This run uses the IHP SG13G2 PDK with a modified .lib file. The gates' delay, capacitance and power values were changed, so the results differ from those of the original IHP SG13G2. The other PDK files (.lef, .gds, wire RC) are unchanged.

## config.mk

```make
export PLATFORM = ihp-sg13g2
export DESIGN_NAME = uart_peripheral
export DESIGN_NICKNAME = d
export VERILOG_FILES = /design/src/rtl/uart_peripheral_pkg.sv /design/src/rtl/uart_peripheral_sync_fifo.sv /design/src/rtl/uart_peripheral.sv
export SDC_FILE = /design/constraint.sdc
export NUM_CORES = 1
export LEC_CHECK = 0
export ABC_AREA = 0
export CORE_ASPECT_RATIO = 1.2
export CORE_UTILIZATION = 35
export DETAILED_ROUTE_END_ITERATION = 6
export DONT_BUFFER_PORTS = 1
export GPL_ROUTABILITY_DRIVEN = 0
export LIB_FILES = /design/modified/sg13g2_stdcell_typ_1p20V_25C.lib
export REMOVE_ABC_BUFFERS = 1
export SETUP_SLACK_MARGIN = 0.15
export SLEW_MARGIN = 20
export SYNTH_ARGS = -nofsm -noshare
export SYNTH_HDL_FRONTEND = slang
export SYNTH_SLANG_ARGS = --single-unit
```

## constraint.sdc

```tcl
create_clock -name clk -period 2.95 [get_ports clk]
set_clock_uncertainty 0.05 [all_clocks]
set_input_delay 0 -clock clk [delete_from_list [all_inputs] [get_ports clk]]
set_output_delay 0 -clock clk [all_outputs]
set_load 0.01 [all_outputs]
```

## src/rtl/uart_peripheral_pkg.sv

```systemverilog
// uart_peripheral_pkg: shared definitions for the console UART peripheral.
// Register indices, the status word layout, the serial engine state encoding
// and the divisor sanitising helper shared by both engines.
package uart_peripheral_pkg;

  localparam int unsigned REG_IDX_W = 7;
  localparam int unsigned DATA_W    = 16;
  localparam int unsigned DIV_W     = 16;
  localparam int unsigned BYTE_W    = 8;
  localparam int unsigned BIT_IDX_W = 3;

  localparam logic [REG_IDX_W-1:0] UART_REG_DATA    = REG_IDX_W'(0);
  localparam logic [REG_IDX_W-1:0] UART_REG_STATUS  = REG_IDX_W'(1);
  localparam logic [REG_IDX_W-1:0] UART_REG_DIVISOR = REG_IDX_W'(2);

  // Serial engine states, shared by TX and RX.
  typedef enum logic [1:0] {
    ST_IDLE  = 2'd0,
    ST_START = 2'd1,
    ST_DATA  = 2'd2,
    ST_STOP  = 2'd3
  } uart_state_t;

  // Status register layout, bit 0 is tx_full.
  typedef struct packed {
    logic [9:0] rsvd;
    logic       tx_overflow;  // bit 5
    logic       rx_framing;   // bit 4
    logic       rx_overrun;   // bit 3
    logic       rx_valid;     // bit 2
    logic       tx_busy;      // bit 1
    logic       tx_full;      // bit 0
  } uart_status_t;

  // A programmed divisor of 0 behaves as 1 cycle per bit.
  function automatic logic [DIV_W-1:0] eff_divisor(input logic [DIV_W-1:0] d);
    return (d == '0) ? DIV_W'(1) : d;
  endfunction

endpackage

```

## src/rtl/uart_peripheral_sync_fifo.sv

```systemverilog
// uart_peripheral_sync_fifo: single-clock FIFO with first-word fall-through read.
// Ports: clk, reset (async, active-high), push/push_data, pop/pop_data,
//        full, empty. Push while full and pop while empty are ignored.
module uart_peripheral_sync_fifo #(
  parameter int unsigned WIDTH = 8,
  parameter int unsigned DEPTH = 8
) (
  input  logic             clk,
  input  logic             reset,
  input  logic             push,
  input  logic [WIDTH-1:0] push_data,
  input  logic             pop,
  output logic [WIDTH-1:0] pop_data,
  output logic             full,
  output logic             empty
);

  localparam int unsigned AW = $clog2(DEPTH);

  logic [WIDTH-1:0] mem [DEPTH];
  logic [AW-1:0]    wr_ptr;
  logic [AW-1:0]    rd_ptr;
  logic [AW:0]      count;
  logic             do_push;
  logic             do_pop;

  // Full is evaluated before this edge's pop, so a simultaneous pop never frees room.
  assign full     = (count == (AW+1)'(DEPTH));
  assign empty    = (count == '0);
  assign do_push  = push && !full;
  assign do_pop   = pop && !empty;
  assign pop_data = mem[rd_ptr];

  // Storage array, no reset needed.
  always_ff @(posedge clk) begin
    if (do_push) mem[wr_ptr] <= push_data;
  end

  // Pointers and occupancy.
  always_ff @(posedge clk or posedge reset) begin
    if (reset) begin
      wr_ptr <= '0;
      rd_ptr <= '0;
      count  <= '0;
    end else begin
      if (do_push) wr_ptr <= wr_ptr + AW'(1);
      if (do_pop)  rd_ptr <= rd_ptr + AW'(1);
      count <= count + (AW+1)'(do_push) - (AW+1)'(do_pop);
    end
  end

endmodule

```

## src/rtl/uart_peripheral.sv

```systemverilog
// uart_peripheral: register-mapped 8N1 UART for the Lisp core console.
// Ports: clk, reset (async, active-high); register bus register_index/read/
//        write/write_value with combinational register_read_value;
//        uart_rx (async serial in), uart_tx (serial out, idles high).
// Registers: 0 data (write = TX push, read = RX byte), 1 status, 2 divisor.
module uart_peripheral
  import uart_peripheral_pkg::*;
#(
  parameter int unsigned      TX_FIFO_DEPTH   = 8,
  parameter logic [DIV_W-1:0] DEFAULT_DIVISOR = 16'd100
) (
  input  logic                 clk,
  input  logic                 reset,
  input  logic [REG_IDX_W-1:0] register_index,
  input  logic                 register_read,
  input  logic                 register_write,
  input  logic [DATA_W-1:0]    register_write_value,
  output logic [DATA_W-1:0]    register_read_value,
  input  logic                 uart_rx,
  output logic                 uart_tx
);

  logic [DIV_W-1:0]     div_q;
  logic [BYTE_W-1:0]    rx_data;
  logic                 rx_valid, rx_overrun, rx_framing, tx_overflow;
  logic                 rd_data, rd_status, wr_data, wr_div;
  logic                 tx_full, tx_empty, tx_pop, tx_busy;
  logic [BYTE_W-1:0]    fifo_data;
  uart_state_t          tx_state, rx_state;
  logic [DIV_W-1:0]     tx_cnt, tx_len, rx_cnt, rx_len, rx_half;
  logic [BYTE_W-1:0]    tx_shift, rx_shift;
  logic [BIT_IDX_W-1:0] tx_bit, rx_bit;
  logic                 rx_meta, rx_sync, rx_prev;
  logic                 rx_stop_sample, rx_good, rx_bad;
  uart_status_t         status;

  assign rd_data   = register_read  && (register_index == UART_REG_DATA);
  assign rd_status = register_read  && (register_index == UART_REG_STATUS);
  assign wr_data   = register_write && (register_index == UART_REG_DATA);
  assign wr_div    = register_write && (register_index == UART_REG_DIVISOR);

  uart_peripheral_sync_fifo #(.WIDTH(BYTE_W), .DEPTH(TX_FIFO_DEPTH)) u_tx_fifo (
    .clk       (clk),
    .reset     (reset),
    .push      (wr_data),
    .push_data (register_write_value[BYTE_W-1:0]),
    .pop       (tx_pop),
    .pop_data  (fifo_data),
    .full      (tx_full),
    .empty     (tx_empty)
  );

  // Pop from idle, or at the end of a stop bit to chain frames without a gap.
  assign tx_pop  = !tx_empty && ((tx_state == ST_IDLE) ||
                                 ((tx_state == ST_STOP) && (tx_cnt == tx_len)));
  assign tx_busy = !tx_empty || (tx_state != ST_IDLE);

  // TX engine; each bit lasts tx_len cycles, re-latched at every bit boundary.
  always_ff @(posedge clk or posedge reset) begin
    if (reset) begin
      tx_state <= ST_IDLE;
      uart_tx  <= 1'b1;
      tx_cnt   <= DIV_W'(1);
      tx_len   <= DIV_W'(1);
      tx_shift <= '0;
      tx_bit   <= '0;
    end else if (tx_state == ST_IDLE) begin
      if (tx_pop) begin
        tx_state <= ST_START;
        uart_tx  <= 1'b0;
        tx_shift <= fifo_data;
        tx_cnt   <= DIV_W'(1);
        tx_len   <= eff_divisor(div_q);
      end
    end else if (tx_cnt != tx_len) begin
      tx_cnt <= tx_cnt + DIV_W'(1);
    end else begin
      tx_cnt <= DIV_W'(1);
      tx_len <= eff_divisor(div_q);
      case (tx_state)
        ST_START: begin
          tx_state <= ST_DATA;
          uart_tx  <= tx_shift[0];
          tx_shift <= {1'b0, tx_shift[BYTE_W-1:1]};
          tx_bit   <= '0;
        end
        ST_DATA: begin
          if (tx_bit == BIT_IDX_W'(BYTE_W - 1)) begin
            tx_state <= ST_STOP;
            uart_tx  <= 1'b1;
          end else begin
            uart_tx  <= tx_shift[0];
            tx_shift <= {1'b0, tx_shift[BYTE_W-1:1]};
            tx_bit   <= tx_bit + BIT_IDX_W'(1);
          end
        end
        default: begin
          if (tx_pop) begin
            tx_state <= ST_START;
            uart_tx  <= 1'b0;
            tx_shift <= fifo_data;
          end else begin
            tx_state <= ST_IDLE;
          end
        end
      endcase
    end
  end

  // Start-bit re-check point: half a bit, but at least one cycle.
  assign rx_half        = (rx_len[DIV_W-1:1] == '0) ? DIV_W'(1) : {1'b0, rx_len[DIV_W-1:1]};
  assign rx_stop_sample = (rx_state == ST_STOP) && (rx_cnt == rx_len);
  assign rx_good        = rx_stop_sample && rx_sync;
  assign rx_bad         = rx_stop_sample && !rx_sync;

  // RX synchronizer plus a delayed copy for falling-edge detection.
  always_ff @(posedge clk or posedge reset) begin
    if (reset) begin
      rx_meta <= 1'b1;
      rx_sync <= 1'b1;
      rx_prev <= 1'b1;
    end else begin
      rx_meta <= uart_rx;
      rx_sync <= rx_meta;
      rx_prev <= rx_sync;
    end
  end

  // RX engine; samples mid-bit after the start-bit re-check.
  always_ff @(posedge clk or posedge reset) begin
    if (reset) begin
      rx_state <= ST_IDLE;
      rx_cnt   <= DIV_W'(1);
      rx_len   <= DIV_W'(1);
      rx_shift <= '0;
      rx_bit   <= '0;
    end else begin
      case (rx_state)
        ST_IDLE: begin
          if (!rx_sync && rx_prev) begin
            rx_state <= ST_START;
            rx_cnt   <= DIV_W'(1);
            rx_len   <= eff_divisor(div_q);
          end
        end
        ST_START: begin
          if (rx_cnt != rx_half) begin
            rx_cnt <= rx_cnt + DIV_W'(1);
          end else if (rx_sync) begin
            rx_state <= ST_IDLE;
          end else begin
            rx_state <= ST_DATA;
            rx_cnt   <= DIV_W'(1);
            rx_len   <= eff_divisor(div_q);
            rx_bit   <= '0;
          end
        end
        ST_DATA: begin
          if (rx_cnt != rx_len) begin
            rx_cnt <= rx_cnt + DIV_W'(1);
          end else begin
            rx_shift <= {rx_sync, rx_shift[BYTE_W-1:1]};
            rx_cnt   <= DIV_W'(1);
            rx_len   <= eff_divisor(div_q);
            if (rx_bit == BIT_IDX_W'(BYTE_W - 1)) rx_state <= ST_STOP;
            else                                  rx_bit   <= rx_bit + BIT_IDX_W'(1);
          end
        end
        default: begin
          if (rx_cnt != rx_len) rx_cnt   <= rx_cnt + DIV_W'(1);
          else                  rx_state <= ST_IDLE;
        end
      endcase
    end
  end

  // Divisor, received byte and status flags; set events beat read-clears.
  always_ff @(posedge clk or posedge reset) begin
    if (reset) begin
      div_q       <= DEFAULT_DIVISOR;
      rx_data     <= '0;
      rx_valid    <= 1'b0;
      rx_overrun  <= 1'b0;
      rx_framing  <= 1'b0;
      tx_overflow <= 1'b0;
    end else begin
      if (wr_div) div_q <= register_write_value;

      if (rx_good) begin
        rx_data  <= rx_shift;
        rx_valid <= 1'b1;
      end else if (rd_data) begin
        rx_valid <= 1'b0;
      end

      if (rx_good && rx_valid && !rd_data) rx_overrun  <= 1'b1;
      else if (rd_status)                  rx_overrun  <= 1'b0;

      if (rx_bad)                          rx_framing  <= 1'b1;
      else if (rd_status)                  rx_framing  <= 1'b0;

      if (wr_data && tx_full)              tx_overflow <= 1'b1;
      else if (rd_status)                  tx_overflow <= 1'b0;
    end
  end

  // Combinational read mux, zero when no read strobe.
  always_comb begin
    status             = '0;
    status.tx_full     = tx_full;
    status.tx_busy     = tx_busy;
    status.rx_valid    = rx_valid;
    status.rx_overrun  = rx_overrun;
    status.rx_framing  = rx_framing;
    status.tx_overflow = tx_overflow;
    register_read_value = '0;
    if (register_read) begin
      case (register_index)
        UART_REG_DATA:    register_read_value = {8'h00, rx_data};
        UART_REG_STATUS:  register_read_value = status;
        UART_REG_DIVISOR: register_read_value = div_q;
        default:          register_read_value = '0;
      endcase
    end
  end

endmodule

```

## ihp-sg13g2_excerpts/config.mk

```make
# From ihp-sg13g2/config.mk (excerpt)
# A value set with ?= is a default, which the design's own settings replace.
export DONT_USE_CELLS += \
sg13g2_lgcp_1 \
sg13g2_sighold \
sg13g2_slgcp_1 \
sg13g2_dfrbp_2
export IO_PLACER_V ?= Metal2
export IO_PLACER_H ?= Metal3
export CORE_MARGIN ?= 17.5
export PLACE_DENSITY ?= 0.65
export MIN_ROUTING_LAYER    ?= Metal2
export MAX_ROUTING_LAYER    ?= Metal5
```

## ihp-sg13g2_excerpts/tech.lef

```lef
# From ihp-sg13g2/lef/sg13g2_tech.lef (excerpt)
LAYER Metal2
  TYPE ROUTING ;
  DIRECTION VERTICAL ;
  PITCH 0.48 ;
  WIDTH 0.20 ;
END Metal2
LAYER Metal3
  TYPE ROUTING ;
  DIRECTION HORIZONTAL ;
  PITCH 0.42 ;
  WIDTH 0.20 ;
END Metal3
LAYER Metal4
  TYPE ROUTING ;
  DIRECTION VERTICAL ;
  PITCH 0.48 ;
  WIDTH 0.20 ;
END Metal4
LAYER Metal5
  TYPE ROUTING ;
  DIRECTION HORIZONTAL ;
  PITCH 0.42 ;
  WIDTH 0.20 ;
END Metal5
# From ihp-sg13g2/lef/sg13g2_stdcell.lef (excerpt)
SITE CoreSite
  CLASS CORE ;
  SIZE 0.48 BY 3.78 ;
END CoreSite
```

## ihp-sg13g2_excerpts/setRC.tcl

```tcl
# From ihp-sg13g2/setRC.tcl (excerpt)
# Resistance in kohm and capacitance in pF, per um of wire. Final timing uses extracted values instead.
set_layer_rc -layer Metal2 -resistance 2.53519E-03 -capacitance 1.69121E-04
set_layer_rc -layer Metal3 -resistance 1.54329E-03 -capacitance 1.82832E-04
set_layer_rc -layer Metal4 -resistance 6.31424E-04 -capacitance 1.66454E-04
set_layer_rc -layer Metal5 -resistance 6.84051E-04 -capacitance 8.57431E-05
set_wire_rc -signal -resistance 2.07259E-03 -capacitance 1.73072E-04
set_wire_rc -clock -resistance 2.48603E-03 -capacitance 1.44812E-04
```

## ihp-sg13g2_excerpts/modified/cells.lib

```liberty
/* modified .lib (not the original values) */
/* An excerpt, not the whole library; the values are the modified ones that the flow read. Cells:
   for some kinds of gate, the type with the most instances after synthesis (run 1). It also covers
   part of the worst setup path after synthesis (run 1). Some of that path's arcs have their delay
   table, with only the index points near the path's slews and loads. Of an arc's conditions, only
   those that set its delay on the path are kept. Further tables are examples, with their first few
   index points only. Other cells, attributes and tables are omitted. */
/* /design/modified/sg13g2_stdcell_typ_1p20V_25C.lib (modified) */
library (sg13g2_stdcell_typ_1p20V_25C) {
  delay_model : table_lookup;
  capacitive_load_unit (1,pf);
  leakage_power_unit : "1pW";
  time_unit : "1ns";
  voltage_unit : "1V";
  nom_voltage : 1.2;
  power_lut_template (POWER_7x7ds1) {
    variable_1 : input_transition_time;
    variable_2 : total_output_net_capacitance;
  }
  lu_table_template (TIMING_DELAY_7x7ds1) {
    variable_1 : input_net_transition;
    variable_2 : total_output_net_capacitance;
  }
  power_lut_template (passive_POWER_7x1ds1) {
    variable_1 : input_transition_time;
  }
  cell (sg13g2_a21oi_1) {
    area : 9.072;
    cell_leakage_power : 131.649;
    pin (Y) {
      direction : "output";
      function : "!((A1*A2)+B1)";
      timing () {
        related_pin : "A1";
        timing_sense : negative_unate;
        timing_type : combinational;
        cell_rise (TIMING_DELAY_7x7ds1) {
          index_1 ("0.0186, 0.0966");
          index_2 ("0.001, 0.0234");
          values ( \
            "0.0680198, 0.259119", \
            "0.105339, 0.306185" \
          );
        }
      }
    }
    pin (A1) {
      direction : "input";
      capacitance : 0.00259197;
    }
    pin (A2) {
      direction : "input";
      capacitance : 0.00262256;
    }
    pin (B1) {
      direction : "input";
      capacitance : 0.00247533;
    }
  }
  cell (sg13g2_and2_1) {
    area : 9.072;
    cell_leakage_power : 269.716;
    pin (X) {
      direction : "output";
      function : "(A*B)";
      timing () {
        related_pin : "A";
        timing_sense : positive_unate;
        timing_type : combinational;
        cell_rise (TIMING_DELAY_7x7ds1) {
          index_1 ("0.0186, 0.0966, 0.174");
          index_2 ("0.001, 0.0234, 0.039");
          values ( \
            "0.0961314, 0.195869, 0.259238", \
            "0.142806, 0.243955, 0.307214", \
            "0.173436, 0.275783, 0.33937" \
          );
        }
      }
    }
    pin (A) {
      direction : "input";
      capacitance : 0.00175437;
    }
    pin (B) {
      direction : "input";
      capacitance : 0.00174992;
    }
  }
  cell (sg13g2_buf_1) {
    area : 7.2576;
    cell_leakage_power : 131.277;
    pin (X) {
      direction : "output";
      function : "A";
    }
    pin (A) {
      direction : "input";
      capacitance : 0.00156174;
    }
  }
  cell (sg13g2_buf_8) {
    area : 23.5872;
    pin (X) {
      direction : "output";
      function : "A";
      timing () {
        related_pin : "A";
        timing_sense : positive_unate;
        timing_type : combinational;
        cell_fall (TIMING_DELAY_7x7ds1) {
          index_1 ("0.0186, 0.0966, 0.174");
          index_2 ("0.001, 0.1872");
          values ( \
            "0.0964524, 0.196734", \
            "0.153303, 0.255435", \
            "0.191154, 0.296597" \
          );
        }
      }
    }
    pin (A) {
      direction : "input";
      capacitance : 0.00591039;
    }
  }
  cell (sg13g2_dfrbpq_1) {
    area : 48.9888;
    cell_leakage_power : 525.831;
    pin (Q) {
      direction : "output";
      function : "IQ";
      timing () {
        related_pin : "CLK";
        timing_sense : non_unate;
        timing_type : rising_edge;
        cell_fall (TIMING_DELAY_7x7ds1) {
          index_1 ("0.0186, 0.0966, 0.174");
          index_2 ("0.001, 0.0234, 0.039");
          values ( \
            "0.171256, 0.232121, 0.270541", \
            "0.213002, 0.274007, 0.312579", \
            "0.241066, 0.302039, 0.340569" \
          );
        }
      }
    }
    pin (CLK) {
      direction : "input";
      capacitance : 0.00202187;
      internal_power () {
        rise_power (passive_POWER_7x1ds1) {
          index_1 ("0.0186, 0.0966");
          values ( \
            "0.00806416, 0.00778216" \
          );
        }
      }
    }
    pin (D) {
      direction : "input";
      capacitance : 0.00103632;
    }
    pin (RESET_B) {
      direction : "input";
      capacitance : 0.00371326;
    }
    ff (IQ,IQN) {
      clear : "RESET_B'";
      clocked_on : "CLK";
      next_state : "D";
    }
  }
  cell (sg13g2_inv_1) {
    area : 5.4432;
    cell_leakage_power : 139.867;
    pin (Y) {
      direction : "output";
      function : "!(A)";
      timing () {
        related_pin : "A";
        timing_sense : negative_unate;
        timing_type : combinational;
        cell_rise (TIMING_DELAY_7x7ds1) {
          index_1 ("0.0186, 0.0966, 0.174");
          index_2 ("0.001, 0.0234, 0.039");
          values ( \
            "0.0259115, 0.10697, 0.161453", \
            "0.0501901, 0.160498, 0.217151", \
            "0.0623187, 0.202898, 0.266159" \
          );
        }
      }
    }
    pin (A) {
      direction : "input";
      capacitance : 0.00260938;
    }
  }
  cell (sg13g2_mux2_1) {
    area : 18.144;
    cell_leakage_power : 475.434;
    pin (X) {
      direction : "output";
      function : "(!S*A0)+(S*A1)";
      timing () {
        related_pin : "S";
        timing_sense : negative_unate;
        timing_type : combinational;
        when : "(A0 * !A1)";
        cell_rise (TIMING_DELAY_7x7ds1) {
          index_1 ("0.0186, 0.0966, 0.174");
          index_2 ("0.001, 0.0234, 0.039");
          values ( \
            "0.212634, 0.340039, 0.420416", \
            "0.273908, 0.401505, 0.481907", \
            "0.312014, 0.439563, 0.51982" \
          );
        }
      }
      internal_power () {
        related_pin : "S";
        rise_power (POWER_7x7ds1) {
          index_1 ("0.0186, 0.0966");
          index_2 ("0.001, 0.0234");
          values ( \
            "0.0103475, 0.0107814", \
            "0.0102434, 0.0106553" \
          );
        }
      }
    }
    pin (A0) {
      direction : "input";
      capacitance : 0.00241908;
    }
    pin (A1) {
      direction : "input";
      capacitance : 0.00250961;
    }
    pin (S) {
      direction : "input";
      capacitance : 0.00439377;
    }
  }
  cell (sg13g2_nand2_1) {
    area : 7.2576;
    cell_leakage_power : 135.68;
    pin (Y) {
      direction : "output";
      function : "!(A*B)";
    }
    pin (A) {
      direction : "input";
      capacitance : 0.00225103;
    }
    pin (B) {
      direction : "input";
      capacitance : 0.00232293;
    }
  }
  cell (sg13g2_nand4_1) {
    area : 10.8864;
    pin (Y) {
      direction : "output";
      function : "!(A*B*C*D)";
      timing () {
        related_pin : "D";
        timing_sense : negative_unate;
        timing_type : combinational;
        cell_fall (TIMING_DELAY_7x7ds1) {
          index_1 ("0.0186, 0.0966, 0.174, 0.3294");
          index_2 ("0.001, 0.0234");
          values ( \
            "0.137707, 0.433077", \
            "0.180598, 0.481375", \
            "0.20999, 0.520304", \
            "0.253133, 0.587665" \
          );
        }
      }
    }
    pin (A) {
      direction : "input";
      capacitance : 0.0022394;
    }
    pin (B) {
      direction : "input";
      capacitance : 0.00234807;
    }
    pin (C) {
      direction : "input";
      capacitance : 0.00236267;
    }
    pin (D) {
      direction : "input";
      capacitance : 0.00233949;
    }
  }
  cell (sg13g2_nor2_1) {
    area : 7.2576;
    cell_leakage_power : 98.679;
    pin (Y) {
      direction : "output";
      function : "!(A+B)";
    }
    pin (A) {
      direction : "input";
      capacitance : 0.00270621;
    }
    pin (B) {
      direction : "input";
      capacitance : 0.00259796;
    }
  }
  cell (sg13g2_nor4_2) {
    area : 21.7728;
    pin (Y) {
      direction : "output";
      function : "!(A+B+C+D)";
      timing () {
        related_pin : "A";
        timing_sense : negative_unate;
        timing_type : combinational;
        cell_rise (TIMING_DELAY_7x7ds1) {
          index_1 ("0.0186, 0.0966, 0.174, 0.3294, 0.6408");
          index_2 ("0.001, 0.0468, 0.078");
          values ( \
            "0.176814, 0.613921, 0.907085", \
            "0.217289, 0.655271, 0.949488", \
            "0.243769, 0.68633, 0.980881", \
            "0.27974, 0.740899, 1.03641", \
            "0.321555, 0.832605, 1.13755" \
          );
        }
      }
    }
    pin (A) {
      direction : "input";
      capacitance : 0.0051254;
    }
    pin (B) {
      direction : "input";
      capacitance : 0.00508827;
    }
    pin (C) {
      direction : "input";
      capacitance : 0.00504813;
    }
    pin (D) {
      direction : "input";
      capacitance : 0.00492523;
    }
  }
  cell (sg13g2_o21ai_1) {
    area : 9.072;
    cell_leakage_power : 225.419;
    pin (Y) {
      direction : "output";
      function : "!((A1+A2)*B1)";
      timing () {
        related_pin : "A1";
        timing_sense : negative_unate;
        timing_type : combinational;
        cell_rise (TIMING_DELAY_7x7ds1) {
          index_1 ("0.0186, 0.0966");
          index_2 ("0.001, 0.0234");
          values ( \
            "0.101599, 0.339913", \
            "0.144929, 0.389169" \
          );
        }
      }
    }
    pin (A1) {
      direction : "input";
      capacitance : 0.00289953;
    }
    pin (A2) {
      direction : "input";
      capacitance : 0.00287292;
    }
    pin (B1) {
      direction : "input";
      capacitance : 0.00276028;
    }
  }
  cell (sg13g2_or3_1) {
    area : 12.7008;
    cell_leakage_power : 174.35;
    pin (X) {
      direction : "output";
      function : "(A+B+C)";
      timing () {
        related_pin : "A";
        timing_sense : positive_unate;
        timing_type : combinational;
        cell_rise (TIMING_DELAY_7x7ds1) {
          index_1 ("0.0186, 0.0966, 0.174");
          index_2 ("0.001, 0.0234, 0.039");
          values ( \
            "0.0632653, 0.129553, 0.172389", \
            "0.103333, 0.170007, 0.212804", \
            "0.130574, 0.198319, 0.241078" \
          );
        }
      }
    }
    pin (A) {
      direction : "input";
      capacitance : 0.00262017;
    }
    pin (B) {
      direction : "input";
      capacitance : 0.00255291;
    }
    pin (C) {
      direction : "input";
      capacitance : 0.00242711;
    }
  }
  cell (sg13g2_tiehi) {
    area : 7.2576;
    cell_leakage_power : 80.1312;
    pin (L_HI) {
      direction : "output";
      function : "1";
    }
  }
  cell (sg13g2_xor2_1) {
    area : 14.5152;
    cell_leakage_power : 188.513;
    pin (X) {
      direction : "output";
      function : "(A^B)";
      timing () {
        related_pin : "A";
        timing_sense : positive_unate;
        timing_type : combinational;
        when : "!B";
        cell_fall (TIMING_DELAY_7x7ds1) {
          index_1 ("0.0186, 0.0966");
          index_2 ("0.001, 0.0234");
          values ( \
            "0.130609, 0.222293", \
            "0.173707, 0.266902" \
          );
        }
      }
      internal_power () {
        related_pin : "B";
        rise_power (POWER_7x7ds1) {
          index_1 ("0.0186, 0.0966");
          index_2 ("0.001, 0.0234, 0.039");
          values ( \
            "0.00452715, 0.00426039, 0.00412248", \
            "0.00408318, 0.00404781, 0.0039587" \
          );
        }
      }
    }
    pin (A) {
      direction : "input";
      capacitance : 0.00580272;
    }
    pin (B) {
      direction : "input";
      capacitance : 0.00518697;
    }
  }
}
```

(results with the modified .lib)
Yosys cells after proc, flatten, opt, wreduce, memory -nomap -nowiden
Memories as Yosys holds them, arrays and structs flattened.
Cells that the tools add are included.
{ "op_classes": {"n_mux": 59, "n_bitwise": 3, "add_sub_neg": 8, "eq_ne": 29, "n_reduce_logical": 45} }
{ "ops": {"columns": ["op", "count"], "rows": [
  ["$mux W16", 17],
  ["$pmux W16 S3", 3],
  ["$add A16 B1 Y16 const B", 2],
  ["$eq A16 B16 Y1", 2],
  ["$mux W8", 4],
  ["$ne A16 B16 Y1", 2],
  ["$mux W2", 10],
  ["$logic_not A16 Y1", 1],
  ["$ne A16 B15 Y1", 1],
  ["$ne A2 B2 Y1 const B", 8],
  ["$pmux W8 S2", 1],
  ["$logic_and A1 B1 Y1", 15],
  ["$logic_not A15 Y1", 1],
  ["$mux W15", 1],
  ["$mux W3", 5],
  ["$reduce_and A5 Y1", 3],
  ["$reduce_bool A2 Y1", 7],
  ["$mux W1", 13],
  ["$add A3 B1 Y3 const B", 4],
  ["$pmux W3 S2", 2],
  ["$ne A3 B3 Y1 const B", 3],
  ["$eq A2 B2 Y1 const B", 4],
  ["$eq A7 B1 Y1 const B", 1],
  ["$eq A7 B2 Y1 const B", 1],
  ["other kinds (21)", 33]
]} }
{ "totals": {"memories": 1, "output_inout_bits": 17, "in_bits": 28, "ramBits": 64, "register_bits": 132} }
{ "memory_table": {"columns": ["name", "words", "width", "rd", "rd_clocked_by_memory_dff", "write_ports", "line_no", "text"], "rows": [
  ["u_tx_fifo.mem", 8, 8, 1, 0, 1, "uart_peripheral_sync_fifo.sv:20", "logic [WIDTH-1:0] mem [DEPTH];"]
]} }

Depth between registers and ports, before layout
Gate-level depths: netlist (run 1).
{ "depth": {"ltp_word": 8, "ltp_mapped": 11} }

Hierarchy
From an unflattened synthesis (run 1), not the netlist that was laid out.
{ "unflattened": {"cells_unflattened": 942, "hier_area_um2": 18961.6} }
{ "modules_own_cells": {"columns": ["mod", "area_per_inst_um2", "cells_each", "n_inst", "seq_area_each_um2"], "rows": [
  ["uart_peripheral", 12643.9, 701, 1, 5976.6],
  ["uart_peripheral_sync_fifo", 6317.7, 241, 1, 3625.2]
]} }

Worst setup path after synthesis (run 1)
Ideal clock, no wire load.
{ "synth_timing": {"kind": "register to register", "from": "register rx_len[13]", "to": "register rx_len[15]", "setup_time_ns": 0.138, "n_path_buf": 2, "setup_slack_ns": 0.656, "arrival_ns": 2.106, "stages_incl_launch_ff": 9, "path_cell_list": "dfrbpq_1 > buf_8 > xor2_1 > nor4_2 > nand4_1 > nor4_2 > nor2_2 > buf_16 > mux2_1"} }
{ "synth_via": {"elab_chain_cells": 5, "elab_cells_between_ends": 7, "cone_classes": "eq/ne (4); mux (1); reduce/logical (2)"} }
{ "synth_rtl": {"columns": ["element", "line_no", "text"], "rows": [
  ["start: declaration", "uart_peripheral.sv:30", "logic [DIV_W-1:0] tx_cnt, tx_len, rx_cnt, rx_len, rx_half;"],
  ["start signal: assignment", "uart_peripheral.sv:143", "rx_len <= eff_divisor(div_q);"],
  ["start signal: assignment", "uart_peripheral.sv:154", "rx_len <= eff_divisor(div_q);"],
  ["start signal: assignment", "uart_peripheral.sv:164", "rx_len <= eff_divisor(div_q);"],
  ["$logic_not A15 Y1", "uart_peripheral.sv:111", "assign rx_half = (rx_len[DIV_W-1:1] == '0) ? DIV_W'(1) : {1'b0, rx_len[DIV_W-1:1]};"],
  ["$mux W15", "uart_peripheral.sv:111", null],
  ["$ne A16 B15 Y1", "uart_peripheral.sv:147", "if (rx_cnt != rx_half) begin"],
  ["$ne A2 B2 Y1 (no line)", null, null],
  ["$reduce_and A5 Y1 (no line) *", null, null]
]} }
Mark *: on every way between the ends. The rest lies on a longest branch, timed or not.
A chain may end at the register's enable or synchronous reset.

Worst setup path after layout (run 1)
{ "layout_timing": {"from": "register tx_cnt[3]", "to": "register u_tx_fifo.count[0]"} }
{ "layout_via": {"elab_chain_cells": 6} }
{ "layout_rtl": {"columns": ["element", "line_no", "text"], "rows": [
  ["start: declaration", "uart_peripheral.sv:30", null],
  ["start signal: assignment", "uart_peripheral.sv:76", "tx_cnt <= tx_cnt + DIV_W'(1);"],
  ["$eq A16 B16 Y1", "uart_peripheral.sv:55", "((tx_state == ST_STOP) && (tx_cnt == tx_len)));"],
  ["$logic_and A1 B1 Y1", "uart_peripheral.sv:55", null],
  ["$logic_or A1 B1 Y1", "uart_peripheral.sv:54", "assign tx_pop = !tx_empty && ((tx_state == ST_IDLE) ||"],
  ["$logic_and A1 B1 Y1", "uart_peripheral.sv:54", null],
  ["$logic_and A1 B1 Y1", "uart_peripheral_sync_fifo.sv:31", "assign do_pop = pop && !empty;"],
  ["$sub A4 B1 Y4", "uart_peripheral_sync_fifo.sv:48", "count <= count + (AW+1)'(do_push) - (AW+1)'(do_pop);"],
  ["end signal: assignment", "uart_peripheral_sync_fifo.sv:48", null],
  ["end: declaration", "uart_peripheral_sync_fifo.sv:23", "logic [AW:0] count;"]
]} }
No other way between the ends.

Use of the excerpt's cells after synthesis (run 1)
{ "synth_cell_usage": {"columns": ["cell", "count", "total_area_um2"], "rows": [
  ["dfrbpq_1", 196, 9601.8],
  ["mux2_1", 122, 2213.6],
  ["o21ai_1", 72, 653.2],
  ["buf_1", 71, 515.3],
  ["nand2_1", 55, 399.2],
  ["xor2_1", 50, 725.8],
  ["a21oi_1", 30, 272.2],
  ["nor2_1", 30, 217.7],
  ["buf_8", 29, 684.0],
  ["inv_1", 29, 157.9],
  ["and2_1", 19, 172.4],
  ["or3_1", 18, 228.6],
  ["nand4_1", 12, 130.6],
  ["nor4_2", 4, 87.1],
  ["tiehi", 1, 7.3],
  ["other types (23)", 192, 2594.0],
  ["total", 930, 18660.5]
]} }

Worst setup path after synthesis (run 1), arc by arc
Ideal clock, no wire load.
{ "synth_launch": {"kind": "register to register", "launch_clock_arrival_ns": 0.0000} }
{ "synth_arcs": {"columns": ["cell", "pins", "edges", "in_slew_ns", "fanout", "load_cap_pF", "arc_delay_ns", "t_out_ns"], "rows": [
  ["dfrbpq_1", "CLK->Q", "rise->fall", 0.0000, 1, 0.0058, 0.1744, 0.1744],
  ["buf_8", "A->X", "fall->fall", 0.0314, 4, 0.0164, 0.1141, 0.2885],
  ["xor2_1", "A->X", "fall->fall", 0.0340, 1, 0.0052, 0.1563, 0.4448],
  ["nor4_2", "A->Y", "fall->rise", 0.0799, 1, 0.0024, 0.2223, 0.6671],
  ["nand4_1", "D->Y", "rise->fall", 0.1421, 2, 0.0078, 0.2907, 0.9578],
  ["nor4_2", "A->Y", "fall->rise", 0.2122, 7, 0.0182, 0.4210, 1.3787],
  ["nor2_2", "A->Y", "rise->fall", 0.3474, 5, 0.0290, 0.2816, 1.6603],
  ["buf_16", "A->X", "fall->fall", 0.1977, 10, 0.0399, 0.2104, 1.8707],
  ["mux2_1", "S->X", "fall->rise", 0.0471, 1, 0.0010, 0.2352, 2.1059]
]} }
{ "synth_capture": {"arrival_ns": 2.1059, "required_ns": 2.7620, "setup_slack_ns": 0.6561} }

(results with the modified .lib)
==> results.txt, run 1 <==
Worst setup startpoint: tx_cnt[3]
# diodes: 0
Worst Hold Launch: register_index[2]
leakage: 2.93 uW
largest net degree at the start of global routing: 17
worst-case reg-to-reg path depth: 10
placed insts: 932
Power Dens Cells: 331 nW/um^2
Critical Path Start Type: flip-flop
sequential-to-total area share from yosys stat: 0.515
Critical Path Sink: u_tx_fifo.count[0]
Max Clk Rate: 383 MHz
Rel. slew slack: 0.791
Post-DRT Antenna Nets: 0
cell row count: 66
synthesized flop and latch total: 196
Detail Placement HPWL: 21800 um
peak supply drop: 3650 uV
chip height: 288 um
mapped cell area: 18700 sq um
initial core utilization: 0.356
Tot Pwr: 6730 uW
worst-path cell chain: xor2_1, nor4_1, nand4_1, buf_1, buf_1, a221oi_1, buf_2, buf_2, mux2_1, xnor2_1
crit-path max FO: 7
Max Transition Viols Final: 0
synthesized instance count: 930
total congestion overflow: 0
gr usage total: 0.0570
antenna violations before repair: 0
Synth cell types: 38
failing checks: fanout limit
Layout Nets: 1066
global-route wire length before repair: 47000 um
vias in the first global route: 6951
R2R setup slack: 0.34 ns
endpoints failing setup: 0
Root Buffer: buf_8
layout cell share with drive strength beyond 1: 0.0894
WL per Instance: 29.2 um
Setup crit end kind: flip-flop
crit-path max cell delay: 0.33 ns
Slew @ Worst Pin: 0.524 ns
WL final: 30400 um
Fill cells: 3123
kind of critical path: flip-flop to flip-flop
worst reg2reg startpoint: tx_cnt[3]
wire length on Metal4: 514 um
Initial DRT Pass Iterations: 6
Tap Cells: 0
Main synth FF type: dfrbpq_1
register area: 9600 sq um
max-fanout violation count: 1
# DRC: 0
minimum clock period: 2.61 ns
worst hold path type: input port to flip-flop
Longest Clk Path Bufs: 3
H-Tree Depth: 5
Die ar.: 70800 sq um
Metal2 wire length: 16900 um
commonest cells after routing, fill and taps aside: dfrbpq_1, mux2_1, buf_1
CP required: 3.28 ns
final core utilization: 0.388
most common cell after layout, fill and taps aside: dfrbpq_1
RSZ-0062 raised after global routing: false
Multi-input gate area: 7320 sq um
die width: 246 um
Sink Count: 196
Clk Latency, worst-skew pair: 0.54 ns
Via density: 6.41
mean area per synthesized cell: 20.1 sq um
final hold vios: 0
DR iter-0 viols: 273
Worst-path clk slew: 0.04 ns
Port Buffers: 0
CTS buffer count: 49
status: finished with violations
Synth Warn #: 1
I/O pin cnt: 45
area grow syn2layout: 9.14%
maxcap violations: 0
WL Metal3: 12900 um
CP max-delay cell: nor4_1
period utilisation layout: 0.884
CTS tree: done
core area: 52500 sq um
Reg-to-Reg End: u_tx_fifo.count[0]
Final Instance Count excl. Fillers: 1040
Critical Path AT: 2.94 ns
via count: 6671
top layer in use: Metal4
[cells by family (layout without fill, tap and decap cells)]
group / Yosys count / in the layout / synth area share
other: 1 / 64 / 0.000389
and+or+nand+nor: 235 / 235 / 0.121
muxes: 142 / 142 / 0.156
AOI/OAI and AO/OA: 124 / 124 / 0.0632
xor gates and xnor gates: 65 / 65 / 0.0506
buffers and inverters: 167 / 214 / 0.0949
DFF: 196 / 196 / 0.515
[critical path: cells and delay by family (launching register included)]
family,cells,cell delay (ns)
AOI/OAI and AO/OA,1,0.19
xor gates and xnor gates,2,0.34
buffers and inverters,4,0.81
muxes,1,0.25
and+or+nand+nor,2,0.59
DFF,1,0.25
[state kept, by name, indices dropped and copies added (netlist names), 2 cells and up]
signal / count
u_tx_fifo.count: 4
u_tx_fifo.mem: 64
rx_bit: 3
tx_len: 16
rx_len: 16
tx_bit: 3
div_q: 16
rx_data: 8
rx_state: 2
tx_shift: 8
u_tx_fifo.rd_ptr: 3
rx_shift: 8
rx_cnt: 16
u_tx_fifo.wr_ptr: 3
tx_state: 2
tx_cnt: 16
[Yosys cell counts, types with 10 or more instances]
cell	instances	area, sq um
xor2_1	50	726
mux2_1	122	2210
or3_1	18	229
nand3_1	22	200
buf_2	31	281
nor4_1	19	207
a21oi_1	30	272
inv_1	29	158
dfrbpq_1	196	9600
and3_1	10	127
nor2_1	30	218
o21ai_1	72	653
buf_8	29	684
mux4_1	16	610
nor3_1	12	109
a22oi_1	16	174
nand4_1	12	131
nand2_1	55	399
nand2b_1	12	109
and2_1	19	172
xnor2_1	15	218
buf_1	71	515
[layout make-up]
type / instances / area share
Clock buffer: 53 / 0.0756
Multi-Input combinational cell: 566 / 0.359
Tie cell: 64 / 0.0228
Inverter: 29 / 0.00775
Sequential cell: 196 / 0.471
Timing Repair Buffer: 132 / 0.0629
[power breakdown]
group,total (uW),switching (uW),internal [uW]
registers,3250,258,2990
logic,1480,675,801
clock network,2010,652,1360
[how the worst min path moves through the flow]
| stage | cells after the start | endpoint |
|---|---|---|
| 6_report | 5 | u_tx_fifo.wr_ptr[2] |
| 5_1_grt | 5 | u_tx_fifo.wr_ptr[2] |
| 4_1_cts | 5 | u_tx_fifo.wr_ptr[2] |
| 3_5_place_dp | 1 | rx_meta |
| 3_3_place_gp | 1 | rx_meta |
| 2_1_floorplan | 1 | rx_meta |
[through the flow]
stage | TNS, ns | setup WS (ns) | hold WS [ns] | cell area (sq um)
after global routing | 0 | 0.126 | 0.136 | 20400
after floorplan | -2.47 | -0.180 | 0.00808 | 17500
final | 0 | 0.341 | 0.0901 | 20400
after detailed placement | 0 | 0.103 | 0.0152 | 18100
after global placement | 0 | 0.133 | 0.0118 | 18100
after CTS | 0 | 0.157 | 0.0243 | 20100
[layer usage]
metal / vias up / GRT usage
Metal5: - / 0
Metal4: 0 / 0
Metal3: 94 / 0.0862
Metal2: 3083 / 0.149
Metal1: 3494 / -
[what timing repair did]
action | 4_1_cts | 5_1_grt
hold buffers | 31 | 0
resized for setup | 0 | 9
endpoints found under the hold margin | 100 | 0
setup buffers | 2 | 14
pin swaps | 0 | 9
endpoints found under the setup margin | 4 | 91
Power figures use the tool's default switching activity.
==> run 2, diff against run 1 <==
==> constraint.sdc (replaced) <==
create_clock -name clk -period 2.95 [get_ports clk]
set_clock_uncertainty 0.05 [all_clocks]
set_input_delay 0 -clock clk [delete_from_list [all_inputs] [get_ports clk]]
set_output_delay 0 -clock clk [all_outputs]
set_load 0.05 [all_outputs]
(results with the modified .lib)
==> run 2 against run 1 <==
- the run still ends with fanout limit unresolved
- first-iteration DRC count increased by 18%
- sequential share of layout area grew 0.26 points
- cell count shrank 1.1%
- global-route usage about the same
- routed wire length down 1.1%
- clock power about the same
==> results.txt, run 2 (synthesis gave the netlist of run 1 again) <==
status: finished with violations
failing checks: fanout limit
max-fanout violation count: 1 (unchanged)
CP max-delay cell: a21oi_1
period utilisation layout: 0.895 (+0.0102)
CTS buffer count: 49 (unchanged)
RSZ-0062 raised after global routing: true
placed cell areas: 18000 sq um (-0.22%)
post-place setup slack: 0.145 ns (+0.0423 ns)
Design Area, Final: 20300 sq um (-0.54%)
Setup crit end kind: flip-flop
area grow syn2layout: 8.55%
hold slack: 0.0682 ns (-0.0220 ns)
total congestion overflow: 0 (unchanged)
hold depth: 5 (unchanged)
Reg-to-Reg End: tx_cnt[15]
sw frac: 0.236 (+0.000279)
Critical Path AT: 2.97 ns (+0.03 ns)
largest net degree at the start of global routing: 17 (unchanged)
DR iter-0 viols: 322 (+18%)
cell row count: 66 (unchanged)
Port Buffers: 0 (unchanged)
Max Transition Viols Final: 0 (unchanged)
most common cell after layout, fill and taps aside: dfrbpq_1
most frequent CP cell: buf_1
R2R setup slack: 0.31 ns (-0.03 ns)
Worst Hold Path EP: u_tx_fifo.wr_ptr[2]
Sink Count: 196 (unchanged)
peak supply drop: 4360 uV (+20%)
Combinational Power Share: 0.217 (-0.002)
Fill cells: 3140 (+0.54%)
crit-path max FO: 8 (+1)
final hold vios: 0 (unchanged)
Initial DRT Pass Iterations: 4 (-2)
switching pwr: 1590 uW (about the same)
crit-path max cell delay: 0.33 ns (about the same)
worst-path cell chain: xor2_1, nor4_1, nand4_1, buf_1, buf_1, a21oi_1, buf_2, buf_1, nor2_1
max FFs per register: 64 (unchanged)
register area: 9600 sq um (unchanged)
antenna violations before repair: 0 (unchanged)
Setup WS post-layout: 0.311 ns (-0.0301 ns)
Longest Clk Path Bufs: 3 (unchanged)
Die ar.: 70800 sq um (unchanged)
Worst-path clk slew: 0.04 ns (about the same)
Critical Path Start Type: flip-flop
Multi-input gate area: 7320 sq um (about the same)
worst hold path type: input port to flip-flop
final setup TNS: 0 ns (unchanged)
P_int: 5130 uW (-0.20%)
worst-case reg-to-reg path depth: 9 (-1)
Detail Placement HPWL: 21800 um (about the same)
worst reg2reg startpoint: tx_cnt[7]
Power Dens Cells: 332 nW/um^2 (+0.38%)
kind of critical path: flip-flop to flip-flop
Flop pwr share: 0.485 (+0.003)
clock group share of total power: 0.298 (about the same)
WL Metal3: 12900 um (-0.65%)
Clk Latency, worst-skew pair: 0.54 ns (about the same)
Layout Nets: 1055 (-1.0%)
WL per Instance: 29.2 um (about the same)
core area: 52500 sq um (unchanged)
endpoints failing setup: 0 (unchanged)
Worst Hold Launch: register_index[0]
layout cell share with drive strength beyond 1: 0.0845 (-0.00487)
initial core utilization: 0.356 (unchanged)
WL final: 30100 um (-1.1%)
vias in the first global route: 6942 (-0.13%)
register with the most flip-flops: u_tx_fifo.mem
Post-DRT Antenna Nets: 0 (unchanged)
H-Tree Depth: 5 (unchanged)
maxcap violations: 0 (unchanged)
Max Clk Rate: 379 MHz (-1.1%)
die width: 246 um (unchanged)
I/O pin cnt: 45 (unchanged)
Metal2 wire length: 16400 um (-3.1%)
final core utilization: 0.386 (-0.00211)
# diodes: 0 (unchanged)
commonest cells after routing, fill and taps aside: dfrbpq_1, mux2_1, buf_1
CTS tree: done
Tap Cells: 0 (unchanged)
# DRC: 0 (unchanged)
leakage: 2.94 uW (+0.23%)
wire length on Metal4: 808 um (+57%)
Root Buffer: buf_8
chip height: 288 um (unchanged)
Rel. slew slack: 0.615 (-0.176)
via count: 6711 (+0.60%)
Via density: 6.52 (+1.7%)
CP required: 3.29 ns (about the same)
gr usage total: 0.0567 (-0.000259)
global-route wire length before repair: 46900 um (-0.28%)
Slew @ Worst Pin: 0.966 ns (+0.442 ns)
minimum clock period: 2.64 ns (+0.0301 ns)
-- run 2: changes by cell type in the layout (fill, tap and decap cells not counted), sizes merged --
cell / delta
buf: -9
dlygate4sd3: -2
-- run 2: worst max-delay path by stage --
| stage | from | end | slack [ns] | cells after the start |
|---|---|---|---|---|
| finish | tx_cnt[7] | tx_cnt[15] | 0.31 | 9 |
| global route | tx_cnt[7] | tx_cnt[10] | 0.10 | 9 |
| CTS | rx_cnt[9] | rx_cnt[9] | 0.16 | 8 |
| detailed placement | register_index[3] | u_tx_fifo.mem[0][4] | 0.15 | 6 |
| global placement | register_index[3] | u_tx_fifo.mem[6][3] | 0.19 | 6 |
| floorplan | tx_cnt[8] | tx_len[10] | -0.18 | 5 |
-- run 2: what timing repair did --
item	4_1_cts	5_1_grt
setup endpoints to repair	1	82
setup buffers	2	10
gates cloned	0	0
gates resized for setup	0	8
pin swaps	0	6
endpoints found under the hold margin	100	1
hold buffers	28	1
-- run 2: routing by layer --
layer	vias to the layer above	track usage	part of all wire
Metal3	123	0.0871	0.43
Metal4	0	0	0.027
Metal1	3482	-	-
Metal5	-	0	0
Metal2	3106	0.147	0.55
-- run 2: cell type report --
class	instances	area share
Tie cell	64	0.0229
Timing Repair Buffer	121	0.0579
Multi-Input combinational cell	566	0.361
Inverter	29	0.00779
Sequential cell	196	0.474
Clock buffer	53	0.0760
-- run 2: stage by stage --
step / power [uW] / cells
CTS: 6710 / 1010
global placement: 4640 / 927
detailed placement: 4670 / 927
finish: 6720 / 1029
global route: 7060 / 1029
floorplan: 4320 / 855
-- run 2: power by group through the flow --
| stage | Clock (uW) | Sequential (uW) | Combinational (uW) |
|---|---|---|---|
| 6_report | 2010 | 3260 | 1460 |
| 5_1_grt | 2160 | 3300 | 1590 |
| 4_1_cts | 2030 | 3260 | 1420 |
| 3_5_place_dp | 0 | 3300 | 1370 |
| 3_3_place_gp | 0 | 3290 | 1350 |
| 2_1_floorplan | 0 | 3260 | 1060 |
-- run 2: worst max-delay path, delay by kind of cell, from the launching register on --
family                 cells  cell delay [ns]
AND/OR/NAND/NOR            3             0.68
XOR/XNOR                   1             0.18
buffers and inverters      4             0.99
AO/OA/AOI/OAI              1             0.33
flip-flops                 1             0.25
==> run 3, diff against run 2 <==
--- a/config.mk
+++ b/config.mk
@@ -14,7 +14,6 @@
 export LIB_FILES = /design/modified/sg13g2_stdcell_typ_1p20V_25C.lib
 export REMOVE_ABC_BUFFERS = 1
 export SETUP_SLACK_MARGIN = 0.15
-export SLEW_MARGIN = 20
 export SYNTH_ARGS = -nofsm -noshare
 export SYNTH_HDL_FRONTEND = slang
 export SYNTH_SLANG_ARGS = --single-unit
==> constraint.sdc (replaced) <==
create_clock -name clk -period 2.96 [get_ports clk]
set_clock_uncertainty 0.05 [all_clocks]
set_input_delay 0 -clock clk [delete_from_list [all_inputs] [get_ports clk]]
set_output_delay 0 -clock clk [all_outputs]
set_load 0.05 [all_outputs]
(results with the modified .lib)
==> run 3 against run 2 <==
- the flow still finishes with violations (fanout limit)
- die area unchanged
- highest routed layer unchanged
- largest power group unchanged
- combinational power about the same
- largest cell class unchanged
- clock power about the same
==> results.txt, run 3 (synthesis gave the netlist of run 1 again) <==
vias in the first global route: 6980 (+0.55%)
crit-path max FO: 8 (unchanged)
DR iter-0 viols: 275 (-15%)
Root Buffer: buf_8
via count: 6730 (+0.28%)
minimum clock period: 2.65 ns (+0.00666 ns)
Worst-path clk slew: 0.04 ns (about the same)
Critical Path AT: 2.97 ns (about the same)
WL per Instance: 29.3 um (+0.22%)
Detail Placement HPWL: 21700 um (-0.45%)
Layout Nets: 1055 (unchanged)
chip height: 288 um (unchanged)
Setup crit end kind: flip-flop
Rel. slew slack: 0.602 (-0.0124)
total congestion overflow: 0 (unchanged)
endpoints failing setup: 0 (unchanged)
CTS buffer count: 49 (unchanged)
H-Tree Depth: 5 (unchanged)
initial core utilization: 0.356 (unchanged)
maxcap violations: 0 (unchanged)
leakage: 2.94 uW (+0.18%)
antenna violations before repair: 0 (unchanged)
placed insts: 928 (+0.11%)
CP delay by family, top: simple AND/OR/NAND/NOR gates
max FFs per register: 64 (unchanged)
layout cell share with drive strength beyond 1: 0.0836 (-0.000972)
Max Transition Viols Final: 0 (unchanged)
failing checks: fanout limit
Post-DRT Antenna Nets: 0 (unchanged)
gr usage total: 0.0567 (about the same)
global-route wire length before repair: 46800 um (-0.28%)
Longest Clk Path Bufs: 3 (unchanged)
die width: 246 um (unchanged)
kind of critical path: flip-flop to flip-flop
Die ar.: 70800 sq um (unchanged)
R2R setup slack: 0.31 ns (about the same)
max-fanout violation count: 1 (unchanged)
worst hold path type: input port to flip-flop
Port Buffers: 0 (unchanged)
final setup TNS: 0 ns (unchanged)
CTS tree: done
register area: 9600 sq um (unchanged)
Tap Cells: 0 (unchanged)
Initial DRT Pass Iterations: 4 (unchanged)
Critical Path Start Type: flip-flop
Fill cells: 3117 (-0.73%)
most common cell after layout, fill and taps aside: dfrbpq_1
worst-path cell chain: xor2_1, nor4_1, and4_2, nand3_1, a22oi_1, buf_2, buf_1, o21ai_1, a21oi_1
Slew @ Worst Pin: 0.997 ns (+0.0310 ns)
crit-path max cell delay: 0.42 ns (+0.09 ns)
Metal2 wire length: 16400 um (about the same)
largest net degree at the start of global routing: 17 (unchanged)
CP required: 3.29 ns (about the same)
Clk Latency, worst-skew pair: 0.54 ns (about the same)
WL final: 30100 um (+0.22%)
status: finished with violations
I/O pin cnt: 45 (unchanged)
peak supply drop: 7920 uV (+82%)
Tot Pwr: 6700 uW (-0.32%)
period utilisation layout: 0.894 (about the same)
Max Clk Rate: 378 MHz (-0.25%)
core area: 52500 sq um (unchanged)
# DRC: 0 (unchanged)
register with the most flip-flops: u_tx_fifo.mem
commonest cells after routing, fill and taps aside: dfrbpq_1, mux2_1, buf_1
RSZ-0062 raised after global routing: true
cell row count: 66 (unchanged)
final hold vios: 0 (unchanged)
Final Instance Count excl. Fillers: 1029 (unchanged)
Power Dens Cells: 331 nW/um^2 (-0.36%)
Via density: 6.54 (+0.28%)
wire length on Metal4: 526 um (-35%)
CP max-delay cell: and4_2
WL Metal3: 13200 um (+2.6%)
Sink Count: 196 (unchanged)
area grow syn2layout: 8.59% (about the same)
worst path bufs/invs: 2 (-2)
# diodes: 0 (unchanged)
Multi-input gate area: 7310 sq um (-0.12%)
-- run 3: changes by cell type in the layout (fill, tap and decap cells not counted), sizes merged --
cell         previous run  this run
buf                   145       143
dlygate4sd3            29        31
-- run 3: worst reg2reg max path, stage by stage, from the launching register on --
cell,delay [ns]
dfrbpq_1,0.28
xor2_1,0.21
nor4_1,0.32
and4_2,0.42
nand3_1,0.24
a22oi_1,0.19
buf_2,0.23
buf_1,0.26
o21ai_1,0.17
a21oi_1,0.13
-- run 3: area by class of cell --
cell class,count,share of cell area
timing repair buffer,121,0.0587
clock buffer,53,0.0760
multi-input combinational,566,0.361
inverter,29,0.00779
sequential,196,0.474
tie,64,0.0229
-- run 3: through the flow --
| step | worst slack, ns | utilization | cell area, sq um | hold WS (ns) |
|---|---|---|---|---|
| after floorplan | -0.170 | - | 17500 | 0.00808 |
| after global placement | 0.187 | 0.344 | 18100 | 0.0122 |
| after detailed placement | 0.165 | 0.344 | 18100 | 0.0118 |
| after CTS | 0.162 | 0.384 | 20100 | 0.0437 |
| after global routing | 0.0851 | 0.386 | 20300 | 0.0814 |
| final | 0.314 | 0.386 | 20300 | 0.0838 |
-- run 3: per-layer routing --
layer / global-route usage / vias to the layer above / part of all wire
Metal1: - / 3478 / -
Metal5: 0 / - / 0
Metal2: 0.145 / 3153 / 0.55
Metal4: 0 / 0 / 0.017
Metal3: 0.0886 / 99 / 0.44
-- run 3: path summary, 6_finish.rpt --
path	from	end	cells after the start
hold / removal	register_index[2]	u_tx_fifo.wr_ptr[0]	4
setup reg to reg	rx_cnt[8]	rx_cnt[6]	9
hold reg to reg	rx_meta	rx_sync	0
setup / recovery	rx_cnt[8]	rx_cnt[6]	9
min in group asynchronous	reset	rx_data[3]	2
max in group asynchronous	reset	tx_cnt[0]	5
-- run 3: repair_timing --
item                                   CTS  global route
endpoints found under the hold margin   95             0
hold buffers                            31             0
gates resized for setup                  0             6
setup endpoints to repair                1            72
cloned                                   0             0
setup buffers                            2             7
pin swaps                                0             6
-- run 3: where the power goes --
group          switching [uW]  internal, uW
logic                     663           785
clock network             657          1350
registers                 264          2980
total                    1580          5110
